**config.mk**
```make
export PLATFORM = asap7
export DESIGN_NAME = signature_analyzer_ctrl
export DESIGN_NICKNAME = d
export VERILOG_FILES = /design/src/rtl/signature_analyzer_ctrl.sv
export SDC_FILE = /design/constraint.sdc
export NUM_CORES = 1
export LEC_CHECK = 0
export BUFFER_PORTS_ARGS = -buffer_cell BUFx3_ASAP7_75t_R
export CAP_MARGIN = 20
export CORE_UTILIZATION = 55
export CORNER = WC
export DETAILED_ROUTE_END_ITERATION = 8
export PLACE_DENSITY_LB_ADDON = 0.08
export SYNTH_ARGS = -nofsm -noshare
export SYNTH_HDL_FRONTEND = slang
export SYNTH_SLANG_ARGS = --single-unit
```
**constraint.sdc**
```tcl
# times in ps, capacitances in fF
create_clock -name clk -period 340 [get_ports clk]
set_clock_uncertainty 5 [all_clocks]
set_input_delay 34 -clock clk [delete_from_list [all_inputs] [get_ports clk]]
set_output_delay 34 -clock clk [all_outputs]
set_load 2 [all_outputs]
```
**src/rtl/signature_analyzer_ctrl.sv**
```systemverilog
// rtl/signature_analyzer_ctrl.sv - CUT clear / MISR response compactor controller
// Clears the CUT, folds SAMPLE_COUNT samples into a MISR, then holds the signature.
module signature_analyzer_ctrl #(
    parameter int               DATA_W       = 8,
    parameter int               SIG_W        = 16,
    parameter logic [SIG_W-1:0] POLY         = 16'h1021,
    parameter logic [SIG_W-1:0] SEED         = 16'h0000,
    parameter int               SAMPLE_COUNT = 16
) (
    input  logic              clk,
    input  logic              clear_n,
    input  logic              start,
    input  logic [DATA_W-1:0] data_in,
    output logic              dut_clear,
    output logic              sample_en,
    output logic              busy,
    output logic              sig_valid,
    output logic [SIG_W-1:0]  signature
);

    localparam int CW = $clog2(SAMPLE_COUNT + 1);
    localparam logic [CW-1:0] LAST = CW'(SAMPLE_COUNT - 1);

    typedef enum logic [1:0] {IDLE, CLR, RUN, DONE} state_t;

    state_t           state;
    state_t           state_next;
    logic [CW-1:0]    count;
    logic [SIG_W-1:0] misr_next;

    always_comb begin
        misr_next = {signature[SIG_W-2:0], 1'b0}
                  ^ (signature[SIG_W-1] ? POLY : '0)
                  ^ SIG_W'(data_in);
    end

    // Datapath registers only move in CLR and RUN, so DONE freezes the signature.
    always_ff @(posedge clk) begin
        if (!clear_n) begin
            state     <= IDLE;
            signature <= '0;
            count     <= '0;
        end else begin
            state <= state_next;
            case (state)
                CLR: begin
                    signature <= SEED;
                    count     <= '0;
                end
                RUN: begin
                    signature <= misr_next;
                    count     <= count + 1'b1;
                end
                default: ;
            endcase
        end
    end

    always_comb begin
        state_next = state;
        case (state)
            IDLE:    if (start) state_next = CLR;
            CLR:     state_next = RUN;
            RUN:     if (count == LAST) state_next = DONE;
            DONE:    if (start) state_next = CLR;
            default: state_next = IDLE;
        endcase
    end

    always_comb begin
        dut_clear = 1'b0;
        sample_en = 1'b0;
        busy      = 1'b0;
        sig_valid = 1'b0;
        case (state)
            CLR: begin
                dut_clear = 1'b1;
                busy      = 1'b1;
            end
            RUN: begin
                sample_en = 1'b1;
                busy      = 1'b1;
            end
            DONE:    sig_valid = 1'b1;
            default: ;
        endcase
    end

endmodule

```
; ---- Yosys cells after proc, flatten, opt, wreduce, memory -nomap -nowiden
; Index checks and enable logic that the tools add are counted.
[word_totals]
elab_cells = 27
input_bits = 11
memories = 0
output_inout_bits = 20
ram_bits = 0
latchBits = 0
rom_bits = 0
regBits = 23
[op_classes]
div_mod_pow = 0
reduce_logical = 5
magnitude_cmp = 0
add_sub_neg = 1
bitwise = 2
mul = 0
eq_ne = 6
n_shift = 0
muxes = 10
[ops]
columns = operator, count
row1 = one-hot mux 16 bit (2 select lines), 1
row2 = XOR 16 x 13 -> 16 bit, 1
row3 = XOR 16 x 8 -> 16 bit, 1
row4 = 2-to-1 mux 13 bit, 1
row5 = one-hot mux 5 bit (2 select lines), 1
row6 = one-hot mux 2 bit (3 select lines), 1
row7 = adder 5 x 1 -> 5 bit (second input constant), 1
row8 = == test 5 x 4 -> 1 bit (second input constant), 1
row9 = == test 2 bit (second input constant), 2
row10 = 2-to-1 mux 1 bit, 4
row11 = 2-to-1 mux 2 bit, 2
row12 = OR reduction 2 bit, 2
row13 = == test 2 x 1 -> 1 bit (second input constant), 1
row14 = logical NOT 2 bit, 1
row15 = != test 2 x 1 -> 1 bit (second input constant), 1
row16 = != test 2 bit (second input constant), 1
row17 = AND reduction 2 bit, 1
row18 = nonzero test 2 bit, 1

; ---- Depth between registers and ports, before layout
; Gate-level depths: netlist of run 1.
[logic_depth]
ltp_word = 4
depth_mapped = 6
ltp_nobuf = 4

; ---- Worst setup path after synthesis of run 1
; No wires, ideal clock.
[synth_timing]
path_kind = register to register
startpoint = register state[1]
endpoint = register count[4]
t_required_ps = 325.8
setup_slack_ps = 9.2
path_buffers = 1
arrival_time_ps = 316.6
setup_ps = 9.2
path_stages_with_launch = 6
period_less_slack_ps = 330.8
path_cell_list = DFFHQNx1 BUFx6f OR3x1 OR3x1 OA211x2 OA21x2
[synth_between]
elab_chain_len = 2
word_cells_on_any_way = 4
cone_classes = eq/ne (2) / mux (1) / reduce/logical (1)
[synth_lines]
columns = item, line_no
row1 = start: declaration, 26  ; state_t state;
row2 = start signal: assignment, 44  ; state <= state_next;
row3 = == test 2 bit / == test 2 x 1 -> 1 bit (equally long branches), 45  ; case (state)
row4 = one-hot mux 5 bit (2 select lines) / nonzero test 2 bit (equally long branches), --
row5 = end signal: assignment, 52  ; count <= count + 1'b1;
row6 = end: declaration, 28  ; logic [CW-1:0] count;
; Several ways; a longest one is shown, not always the timed one.
; A chain may end at the register's enable or synchronous reset.

; ---- Worst setup path in the final report of run 1
[layout_timing]
startpoint = register state[1]
endpoint = output port busy
[layout_between]
elab_chain_len = 3
word_cells_on_any_way = 4
cone_classes = eq/ne (2) / mux (1) / reduce/logical (1)
[layout_lines]
columns = item, line_no
row1 = == test 2 bit / == test 2 x 1 -> 1 bit (equally long branches), 75  ; case (state)
row2 = OR reduction 2 bit (no source line) (*), --
row3 = 2-to-1 mux 1 bit (*), 75
row4 = end: declaration, 16  ; output logic busy,
; Every way passes the cells marked *; elsewhere a longest branch is shown, timed or not.

==> results.py, run 1 <==
metrics = {
    "worst_setup_path": {
        "slowest_delay_ps": 111,
        "crit_type": "reg2out",
        "critPathSlowestCell": "DFFHQNx1",
        "worstPathArrival_ps": 325,
        "endpoint_kind": "output port",
        "critPathMaxFanout": 4,
        "rr_worst_depth": 7,
        "cp-start-kind": "register",
        "crit_chain": "BUFx6f > INVx6 > AND2x4 > OR2x2 > BUFx6f",
        "worst_path_most_repeated_cell": "BUFx6f",
        "critPathRequiredTime_ps": 301,
    },
    "yosys": {
        "yosysTopAreaCell": "DFFHQNx1",
        "synth_warnings": 1,
        "yosysSeqAreaShare": 0.341,
        "ys_types": 27,
        "synth_comb_area_leader": "compound AO/OA/AOI/OAI gates",
        "synthAdderAreaFrac": 0,
        "synth_simple_gate_area_frac": 0.162,
        "synthXorXnorAreaFrac": 0.0898,
        "synth.top_cell.area_share": 0.341,
        "synthesis.area_sq_um": 19.7,
        "synth_compound_area_frac": 0.281,
        "syn-num-nets": 173,
        "synthCells": 162,
        "synth.avg_cell_area_sq_um": 0.121,
        "ys_ff_latch": 23,
        "synth_area_leaders": "DFFHQNx1 (34%), AO21x1 (8.5%), OA211x2 (7.1%)",
    },
    "pwr": {
        "vdd_ir_drop_max_mv": 2.45,
        "power_uw": 157,
        "p_leak_uw": 0.351,
        "powerDensity_nw_per_um2": 6240,
    },
    "clock_network": {
        "tritoncts": "done",
        "clk_pin_slew_worst_paths_ps": 59,
        "root_buffer": "BUFx2",
        "cts_buffer_depth": 2,
        "numCtsBuffers": 3,
        "clkLatencyLatePin_ps": 73,
        "clock_sinks": 23,
        "cts_max_level": 1,
    },
    "detailed_routing": {
        "vias": 1490,
        "wl_m4_microns": 32,
        "wirelength_m2_microns": 139,
        "routedWlPerCell_microns": 1.52,
        "vias_per_cell": 6.03,
        "top_layer": "M5",
        "ant_nets": 0,
        "first_pass_iters": 2,
        "remaining_drc_errors": 0,
        "dr.first_iter.drc_count": 32,
        "wl_m3_microns": 186,
        "drt_wl_total_microns": 375,
    },
    "floorplanning": {
        "dieArea_sq_um": 63.6,
        "start_util": 0.584,
        "rows": 21,
        "core_sq_um": 33.7,
        "die_width_microns": 7.98,
        "die_h_microns": 7.98,
        "ios": 31,
    },
    "final_layout": {
        "seq_area_sq_um": 6.71,
        "design_area_sq_um": 25.1,
        "fin_nets": 217,
        "drive_above_1_share": 0.517,
        "n_antenna_cell": 0,
        "mostFrequentLayoutCell": "BUFx3",
        "multi_input_area_sq_um": 10.7,
        "nFillCells": 165,
        "finish.utilization": 0.746,
        "area_growth_pct": 27.9,
        "most-common-layout-cells": "BUFx3 (33), INVx1 (25), DFFHQNx1 (23)",
    },
    "worst_hold_path": {
        "min_path_type": "in2reg",
        "min_path_cells": 4,
    },
    "sta": {
        "finalCritPeriodShare": 1.07,
        "hold_viol_final": 0,
        "worst_pin_slew_ps": 84.8,
        "fin_ws_ps": -24.0,
        "fin_hold_ws_ps": 14.2,
        "rsz0062_at_grt": "yes",
        "setup_violations": 8,
        "fin_crit_ps": 364,
        "clock.fmax_mhz": 2750,
        "final_max_slew_viol_count": 0,
        "max_slew_margin": 0.735,
    },
    "run_status": {
        "status": "complete, but fails checks",
        "violations": "setup timing",
    },
    "grt": {
        "grtUsageTotal": 0.0779,
        "overflow": 0,
        "grt_pass1_vias": 1448,
        "grt_pass1_wl_microns": 611,
        "grt_max_degree": 22,
    },
    "placement": {
        "globalplace.congestion": 0.507,
        "place_area_sq_um": 23.2,
        "preCtsSetupSlack_ps": 8.52,
        "place_hpwl_microns": 268,
        "numPortBuffers": 30,
    },
    "flow_run": {
        "maxCapViolations": 0,
    },
}
## critical path, delay by kind of cell (launching register included)
kind | cells | cell delay, ps
buf+inv | 3 | 78
flops | 1 | 111
simple gates | 2 | 64
## synthesized netlist by cell type, drive strengths merged
master  number
AO221        1
OA21         7
AND4         1
AOI211       5
OR4          1
AO21        19
OR3          3
XOR2         3
AO32         1
OA211       12
AND3         8
XNOR2        8
OAI21        2
AND2         7
DFFHQN      23
OR2          6
INV         28
BUF         15
AO22         2
NOR2         4
NOR3         1
OR5          1
AOI21        1
NAND2        3
## sequential cells by signal, summed over array words and instances, names as in the netlist
name / count
signature: 16
count: 5
state: 2
## through the flow
| stage | cells | setup TNS, ps |
|---|---|---|
| after floorplan | 162 | 0 |
| after detailed placement | 229 | 0 |
| after global routing | 247 | -266 |
| after CTS | 247 | -106 |
| final | 247 | -114 |
| after global placement | 229 | 0 |
## final timing paths
path,start,end,slack (ps)
max,state[1],busy,-24
min,start,state[1],14
max reg2reg,state[1],signature[5],-20
min reg2reg,signature[9],signature[9],112
## report_power, final
part	internal (uW)	total, uW	switching (uW)
registers	69.6	73.4	3.74
clock network	9.36	28.5	19.1
logic	31.8	55.0	22.9
## metal layers
layer / vias up / global-route usage
M5: 0 / 0.0244
M4: 19 / 0.0307
M3: 85 / 0.164
M2: 766 / 0.161
M1: 620 / -
M6: 0 / 0
M7: - / 0
## cell type report
class	count	share of cell area
Timing Repair Buffer	54	0.196
Clock buffer	4	0.0116
Tap cell	42	0.0487
Sequential cell	23	0.267
Multi-Input combinational cell	96	0.424
Inverter	28	0.0528
## cells by family (layout without fill, tap and decap cells)
group	after synthesis	in the layout
xor+xnor	11	11
simple gates	35	35
compound gates	50	50
buf+inv	43	86
flops	23	23
## what timing repair did
item,in CTS,in global routing
setup buffers,11,0
gates resized for setup,17,1
setup endpoints to repair,4,17
hold buffers,3,0
endpoints found under the hold margin,8,0
pin swaps,3,1
No activity file was read; power rests on OpenSTA's default activity.
==> inputs of run 2 (changes only) <==
--- a/config.mk
+++ b/config.mk
@@ -5,7 +5,7 @@
 export SDC_FILE = /design/constraint.sdc
 export NUM_CORES = 1
 export LEC_CHECK = 0
-export BUFFER_PORTS_ARGS = -buffer_cell BUFx3_ASAP7_75t_R
+export BUFFER_PORTS_ARGS = -buffer_cell BUFx2_ASAP7_75t_R
 export CAP_MARGIN = 20
 export CORE_UTILIZATION = 55
 export CORNER = WC
==> run 2 against run 1 <==
Net effect: the run still ends with setup timing unresolved; die area stayed put; power is 0.20% lower; routed wire length is 6.7% higher; critical path depth stayed put; flip-flop and latch count stayed put; sequential share of layout area hardly changed; clock-buffer cell count stayed put; utilization is 0.087 points higher; non-clock buffer count is 1 higher; highest routed layer unchanged.
==> results.py, run 2 (synthesized netlist as in run 1, its figures left out) <==
metrics = {
    "run_status": {
        "status": "complete, but fails checks",
        "violations": "setup timing",
    },
    "clock_network": {
        "tritoncts": "done",
        "clock_sinks": 23,
        "clkLatencyLatePin_ps": 71,
        "root_buffer": "BUFx2",
        "cts_buffer_depth": 2,
        "cts_max_level": 1,
        "clk_pin_slew_worst_paths_ps": 62,
        "numCtsBuffers": 3,
    },
    "sta": {
        "rsz0062_at_grt": "yes",
        "fin_ws_ps": -19.7,
        "fin_crit_ps": 360,
        "max_slew_margin": 0.660,
        "hold_viol_final": 0,
        "setup_violations": 7,
        "worst_pin_slew_ps": 109,
        "finalCritPeriodShare": 1.06,
        "clock.fmax_mhz": 2780,
        "final_max_slew_viol_count": 0,
    },
    "grt": {
        "grt_max_degree": 22,
        "overflow": 0,
        "grt_pass1_vias": 1488,
        "grt_pass1_wl_microns": 628,
        "grtUsageTotal": 0.0790,
    },
    "worst_setup_path": {
        "worst-path-buf-inv": 3,
        "critPathSlowestCell": "DFFHQNx1",
        "critPathRequiredTime_ps": 301,
        "slowest_delay_ps": 109,
        "endpoint_kind": "output port",
        "worstPathArrival_ps": 321,
        "worst_path_most_repeated_cell": "BUFx6f",
        "crit_type": "reg2out",
        "reg2reg_slack_ps": -12,
        "cp-start-kind": "register",
        "cp_top_family": "flip-flops",
        "crit_chain": "BUFx6f > INVx6 > AND2x4 > OR2x2 > BUFx6f",
        "critPathMaxFanout": 3,
    },
    "floorplanning": {
        "rows": 21,
        "die_width_microns": 7.98,
        "ios": 31,
        "core_sq_um": 33.7,
        "dieArea_sq_um": 63.6,
        "die_h_microns": 7.98,
        "start_util": 0.584,
    },
    "placement": {
        "globalplace.congestion": 0.488,
        "dp_cells": 229,
        "preCtsSetupSlack_ps": 16.6,
        "numPortBuffers": 30,
        "place_hpwl_microns": 287,
    },
    "final_layout": {
        "drive_above_1_share": 0.529,
        "n_antenna_cell": 0,
        "nFillCells": 181,
        "fin_nets": 218,
        "multi_input_area_sq_um": 10.8,
        "mostFrequentLayoutCell": "BUFx2",
        "regMostFlops": "signature",
        "top_regs": "signature: 16 flops, count: 5 flops, state: 2 flops",
        "seq_area_sq_um": 6.71,
        "most-common-layout-cells": "BUFx2 (44), INVx1 (25), DFFHQNx1 (23)",
        "area_growth_pct": 28.0,
        "largest_register_ffs": 16,
        "final_cells": 248,
    },
    "detailed_routing": {
        "vias": 1534,
        "wl_m3_microns": 214,
        "dr.first_iter.drc_count": 38,
        "first_pass_iters": 2,
        "wl_m4_microns": 32,
        "drt_wl_total_microns": 400,
        "ant_nets": 0,
        "wirelength_m2_microns": 141,
        "remaining_drc_errors": 0,
        "routedWlPerCell_microns": 1.61,
        "vias_per_cell": 6.19,
    },
    "pwr": {
        "powerDensity_nw_per_um2": 6220,
        "p_leak_uw": 0.341,
        "vdd_ir_drop_max_mv": 2.21,
    },
    "flow_run": {
        "maxCapViolations": 0,
    },
    "worst_hold_path": {
        "min_path_type": "in2reg",
    },
}
[run 2: metrics by stage]
stage / total power, uW / setup TNS (ps) / area (sq um) / hold slack (ps) / util
6_report: 156 / -68.0 / 25.2 / 11.7 / 0.747
4_1_cts: 153 / -72.6 / 24.3 / 12.4 / 0.720
3_5_place_dp: 122 / 0 / 22.7 / 59.3 / 0.674
5_1_grt: 161 / -133 / 25.2 / 10.0 / 0.747
3_3_place_gp: 122 / 0 / 22.7 / 60.5 / 0.674
2_1_floorplan: 113 / 0 / 19.7 / 31.8 / -
[run 2: report_power, final]
part	switching, uW	total, uW	internal (uW)
logic	23.3	54.4	30.8
registers	3.94	73.6	69.6
clock network	19.1	28.5	9.37
total	46.4	156	110
[run 2: metal layers]
| metal | GRT usage | up-vias | share of wire |
|---|---|---|---|
| M3 | 0.181 | 82 | 0.54 |
| M4 | 0.0253 | 17 | 0.080 |
| M5 | 0.0208 | 0 | 0.030 |
| M7 | 0 | - | 0 |
| M2 | 0.155 | 813 | 0.35 |
| M6 | 0 | 0 | 0 |
| M1 | - | 622 | - |
[run 2: area by class of cell]
class / count / area share
timing repair buffer: 55 / 0.192
clock buffer: 4 / 0.0116
tap: 42 / 0.0487
multi-input combinational: 96 / 0.428
inverter: 28 / 0.0527
sequential: 23 / 0.267
[run 2: path summary, 6_finish.rpt]
check / cells past startpoint / startpoint / endpoint
worst max-delay path: 5 / state[1] / busy
worst min register to register: 2 / signature[9] / signature[9]
worst min-delay path: 2 / clear_n / signature[0]
worst max register to register: 5 / state[1] / count[4]
[run 2: timing repair]
| action | CTS | global route |
|---|---|---|
| cloned | 0 | 0 |
| pin swaps | 1 | 5 |
| hold buffers | 2 | 0 |
| setup buffers | 8 | 5 |
| hold endpoints to repair | 1 | 0 |
| gates resized for setup | 14 | 12 |
| endpoints found under the setup margin | 4 | 14 |
==> inputs of run 3 (changes only) <==
--- a/config.mk
+++ b/config.mk
@@ -5,9 +5,10 @@
 export SDC_FILE = /design/constraint.sdc
 export NUM_CORES = 1
 export LEC_CHECK = 0
+export ABC_AREA = 1
 export BUFFER_PORTS_ARGS = -buffer_cell BUFx2_ASAP7_75t_R
 export CAP_MARGIN = 20
-export CORE_UTILIZATION = 55
+export CORE_UTILIZATION = 54
 export CORNER = WC
 export DETAILED_ROUTE_END_ITERATION = 8
 export PLACE_DENSITY_LB_ADDON = 0.08
==> run 3 against run 2 <==
Net effect: the flow still finishes with violations (setup timing); global-route usage is 1.4 points lower; synthesized cell count is 16% lower; power is 0.34% lower; critical path type unchanged.
==> results.py, run 3 <==
metrics = {
    "run_status": {
        "status": "complete, but fails checks",
        "violations": "setup timing",
    },
    "final_layout": {
        "fin_nets": 205,
        "largest_register_ffs": 16,
        "most-common-layout-cells": "BUFx2 (49), NAND2x1 (23), DFFHQNx1 (23)",
        "design_area_sq_um": 23.2,
        "area_growth_pct": 32.4,
        "drive_above_1_share": 0.415,
        "multi_input_area_sq_um": 9.16,
        "regMostFlops": "signature",
        "n_antenna_cell": 0,
        "seq_area_sq_um": 6.71,
        "top_regs": "signature: 16 flops, count: 5 flops, state: 2 flops",
        "mostFrequentLayoutCell": "BUFx2",
        "nFillCells": 165,
    },
    "worst_setup_path": {
        "slowest_delay_ps": 98,
        "worst_path_most_repeated_cell": "NOR2x2",
        "r2r_start": "state[1]",
        "critPathRequiredTime_ps": 301,
        "endpoint_kind": "output port",
        "rr_worst_depth": 8,
        "critPathMaxFanout": 4,
        "critPathSlowestCell": "DFFHQNx1",
        "cp-start-kind": "register",
        "rr_endpoint": "signature[9]",
        "cp_top_family": "flip-flops",
        "reg2reg_slack_ps": 0.07,
        "crit_type": "reg2out",
        "worstPathArrival_ps": 303,
        "worst-path-buf-inv": 3,
        "crit_chain": "BUFx3 > NOR2x2 > NOR2x2 > INVx2 > BUFx6f",
    },
    "floorplanning": {
        "ios": 31,
        "die_h_microns": 7.70,
        "core_sq_um": 30.6,
        "dieArea_sq_um": 59.2,
        "die_width_microns": 7.70,
        "start_util": 0.572,
        "rows": 20,
    },
    "yosys": {
        "synth.avg_cell_area_sq_um": 0.129,
        "synth_warnings": 1,
        "syn-num-nets": 147,
        "yosysSeqAreaShare": 0.383,
        "synthCells": 136,
        "synth_common_cells": "DFFHQNx1 (23), NAND2x1 (23), INVx1 (22)",
        "ys_async_sr_fraction": 0,
        "synth_area_leaders": "DFFHQNx1 (38%), NAND2x1 (11%), AOI21x1 (9.3%)",
        "ys_types": 20,
        "ys_ff_latch": 23,
        "synth.top_cell.area_share": 0.383,
        "synthesis.area_sq_um": 17.5,
        "yosysTopAreaCell": "DFFHQNx1",
        "ys.flop_type": "DFFHQNx1",
    },
    "sta": {
        "fin_crit_ps": 342,
        "rsz0062_at_grt": "yes",
        "setup_violations": 1,
        "hold_viol_final": 0,
        "finalCritPeriodShare": 1.00,
        "fin_ws_ps": -1.63,
        "finalSetupTns_ps": -1.63,
        "clock.fmax_mhz": 2930,
        "max_slew_margin": 0.718,
        "final_max_slew_viol_count": 0,
        "worst_pin_slew_ps": 90.2,
    },
    "detailed_routing": {
        "ant_nets": 0,
        "routedWlPerCell_microns": 1.39,
        "vias": 1260,
        "dr.first_iter.drc_count": 14,
        "first_pass_iters": 2,
        "remaining_drc_errors": 0,
        "vias_per_cell": 5.41,
        "drt_wl_total_microns": 324,
    },
    "placement": {
        "place_hpwl_microns": 234,
        "numPortBuffers": 30,
        "place_area_sq_um": 20.9,
        "globalplace.congestion": 0.494,
    },
    "pwr": {
        "vdd_ir_drop_max_mv": 4.78,
        "p_leak_uw": 0.300,
        "powerDensity_nw_per_um2": 6720,
    },
    "worst_hold_path": {
        "min_path_cells": 4,
        "hp-start": "clear_n",
        "hold-path-endpoint": "count[2]",
        "min_path_type": "in2reg",
    },
    "clock_network": {
        "cts_max_level": 1,
        "numCtsBuffers": 3,
        "root_buffer": "BUFx2",
        "tritoncts": "done",
        "clkLatencyLatePin_ps": 71,
        "clk_pin_slew_worst_paths_ps": 58,
        "clock_sinks": 23,
        "cts_buffer_depth": 2,
    },
    "grt": {
        "grt_pass1_vias": 1246,
        "grt_pass1_wl_microns": 498,
        "grt_max_degree": 13,
        "overflow": 0,
        "grtUsageTotal": 0.0649,
    },
    "flow_run": {
        "maxCapViolations": 0,
    },
}
[run 3: changes by cell type after synthesis, sizes merged, moves of 4 or more]
| cell | before | now |
|---|---|---|
| AND2 | 7 | 0 |
| AND3 | 8 | 1 |
| AO21 | 19 | 3 |
| AOI21 | 1 | 14 |
| AOI211 | 5 | 0 |
| AOI22 | 0 | 7 |
| BUF | 15 | 5 |
| NAND2 | 3 | 23 |
| NOR2 | 4 | 18 |
| OA21 | 7 | 3 |
| OA211 | 12 | 0 |
| OR2 | 6 | 0 |
[run 3: power by group]
part           switching [uW]  internal [uW]
sequential               2.26           68.0
clock                    18.3           9.36
combinational            29.6           28.1
[run 3: repair_timing]
action,CTS,global route
setup buffers,6,13
gates cloned,0,0
gates resized for setup,13,4
endpoints found under the setup margin,2,22
hold buffers,2,0
pin swaps,0,2
endpoints found under the hold margin,2,0
[run 3: logic make-up (layout without fill, tap and decap cells)]
| group | after synthesis | in the layout | share of synthesized area |
|---|---|---|---|
| buf+inv | 30 | 87 | 0.0948 |
| simple gates | 45 | 45 | 0.243 |
| flops | 23 | 23 | 0.383 |
| compound gates | 29 | 29 | 0.197 |
| xor+xnor | 9 | 9 | 0.0824 |
[run 3: worst reg2reg max path: stages (launching register included)]
cell,delay (ps)
DFFHQNx1,94
BUFx3,41
NOR2x2,27
BUFx6f,35
BUFx3,26
BUFx2,30
BUFx2,29
AOI22x1,17
NOR2x1,20
[run 3: per-stage QoR]
stage	setup slack [ps]	power, uW	util	std cells	hold WS (ps)
floorplan	3.19	107	-	136	34.0
global placement	21.8	115	0.683	208	68.1
detailed placement	13.0	116	0.683	208	68.6
CTS	-19.6	149	0.724	220	7.95
global route	-16.8	161	0.758	233	11.7
finish	-1.63	156	0.758	233	13.7
[run 3: final cells by class]
type,count,area share
well taps,40,0.0503
flip-flops and latches,23,0.289
repair buffers,58,0.204
clock buffers,4,0.0126
inverters,25,0.0496
multi-input cells,83,0.394
[run 3: routing by layer]
metal	track usage	routed length, microns	up-vias
M7	0	0	-
M6	0	0	0
M5	0.0274	17	0
M4	0.0254	22	23
M3	0.132	169	53
M2	0.131	114	653
M1	-	-	531
[run 3: worst max-delay path by stage]
stage               startpoint      endpoint  slack, ps  depth (start not counted)
global placement      state[1]      count[3]         22                          5
CTS                   state[1]          busy        -20                          6
detailed placement    state[1]      count[3]         13                          5
finish                state[0]          busy         -2                          5
global route          state[0]          busy        -17                          5
floorplan             state[0]  signature[0]          3                          6
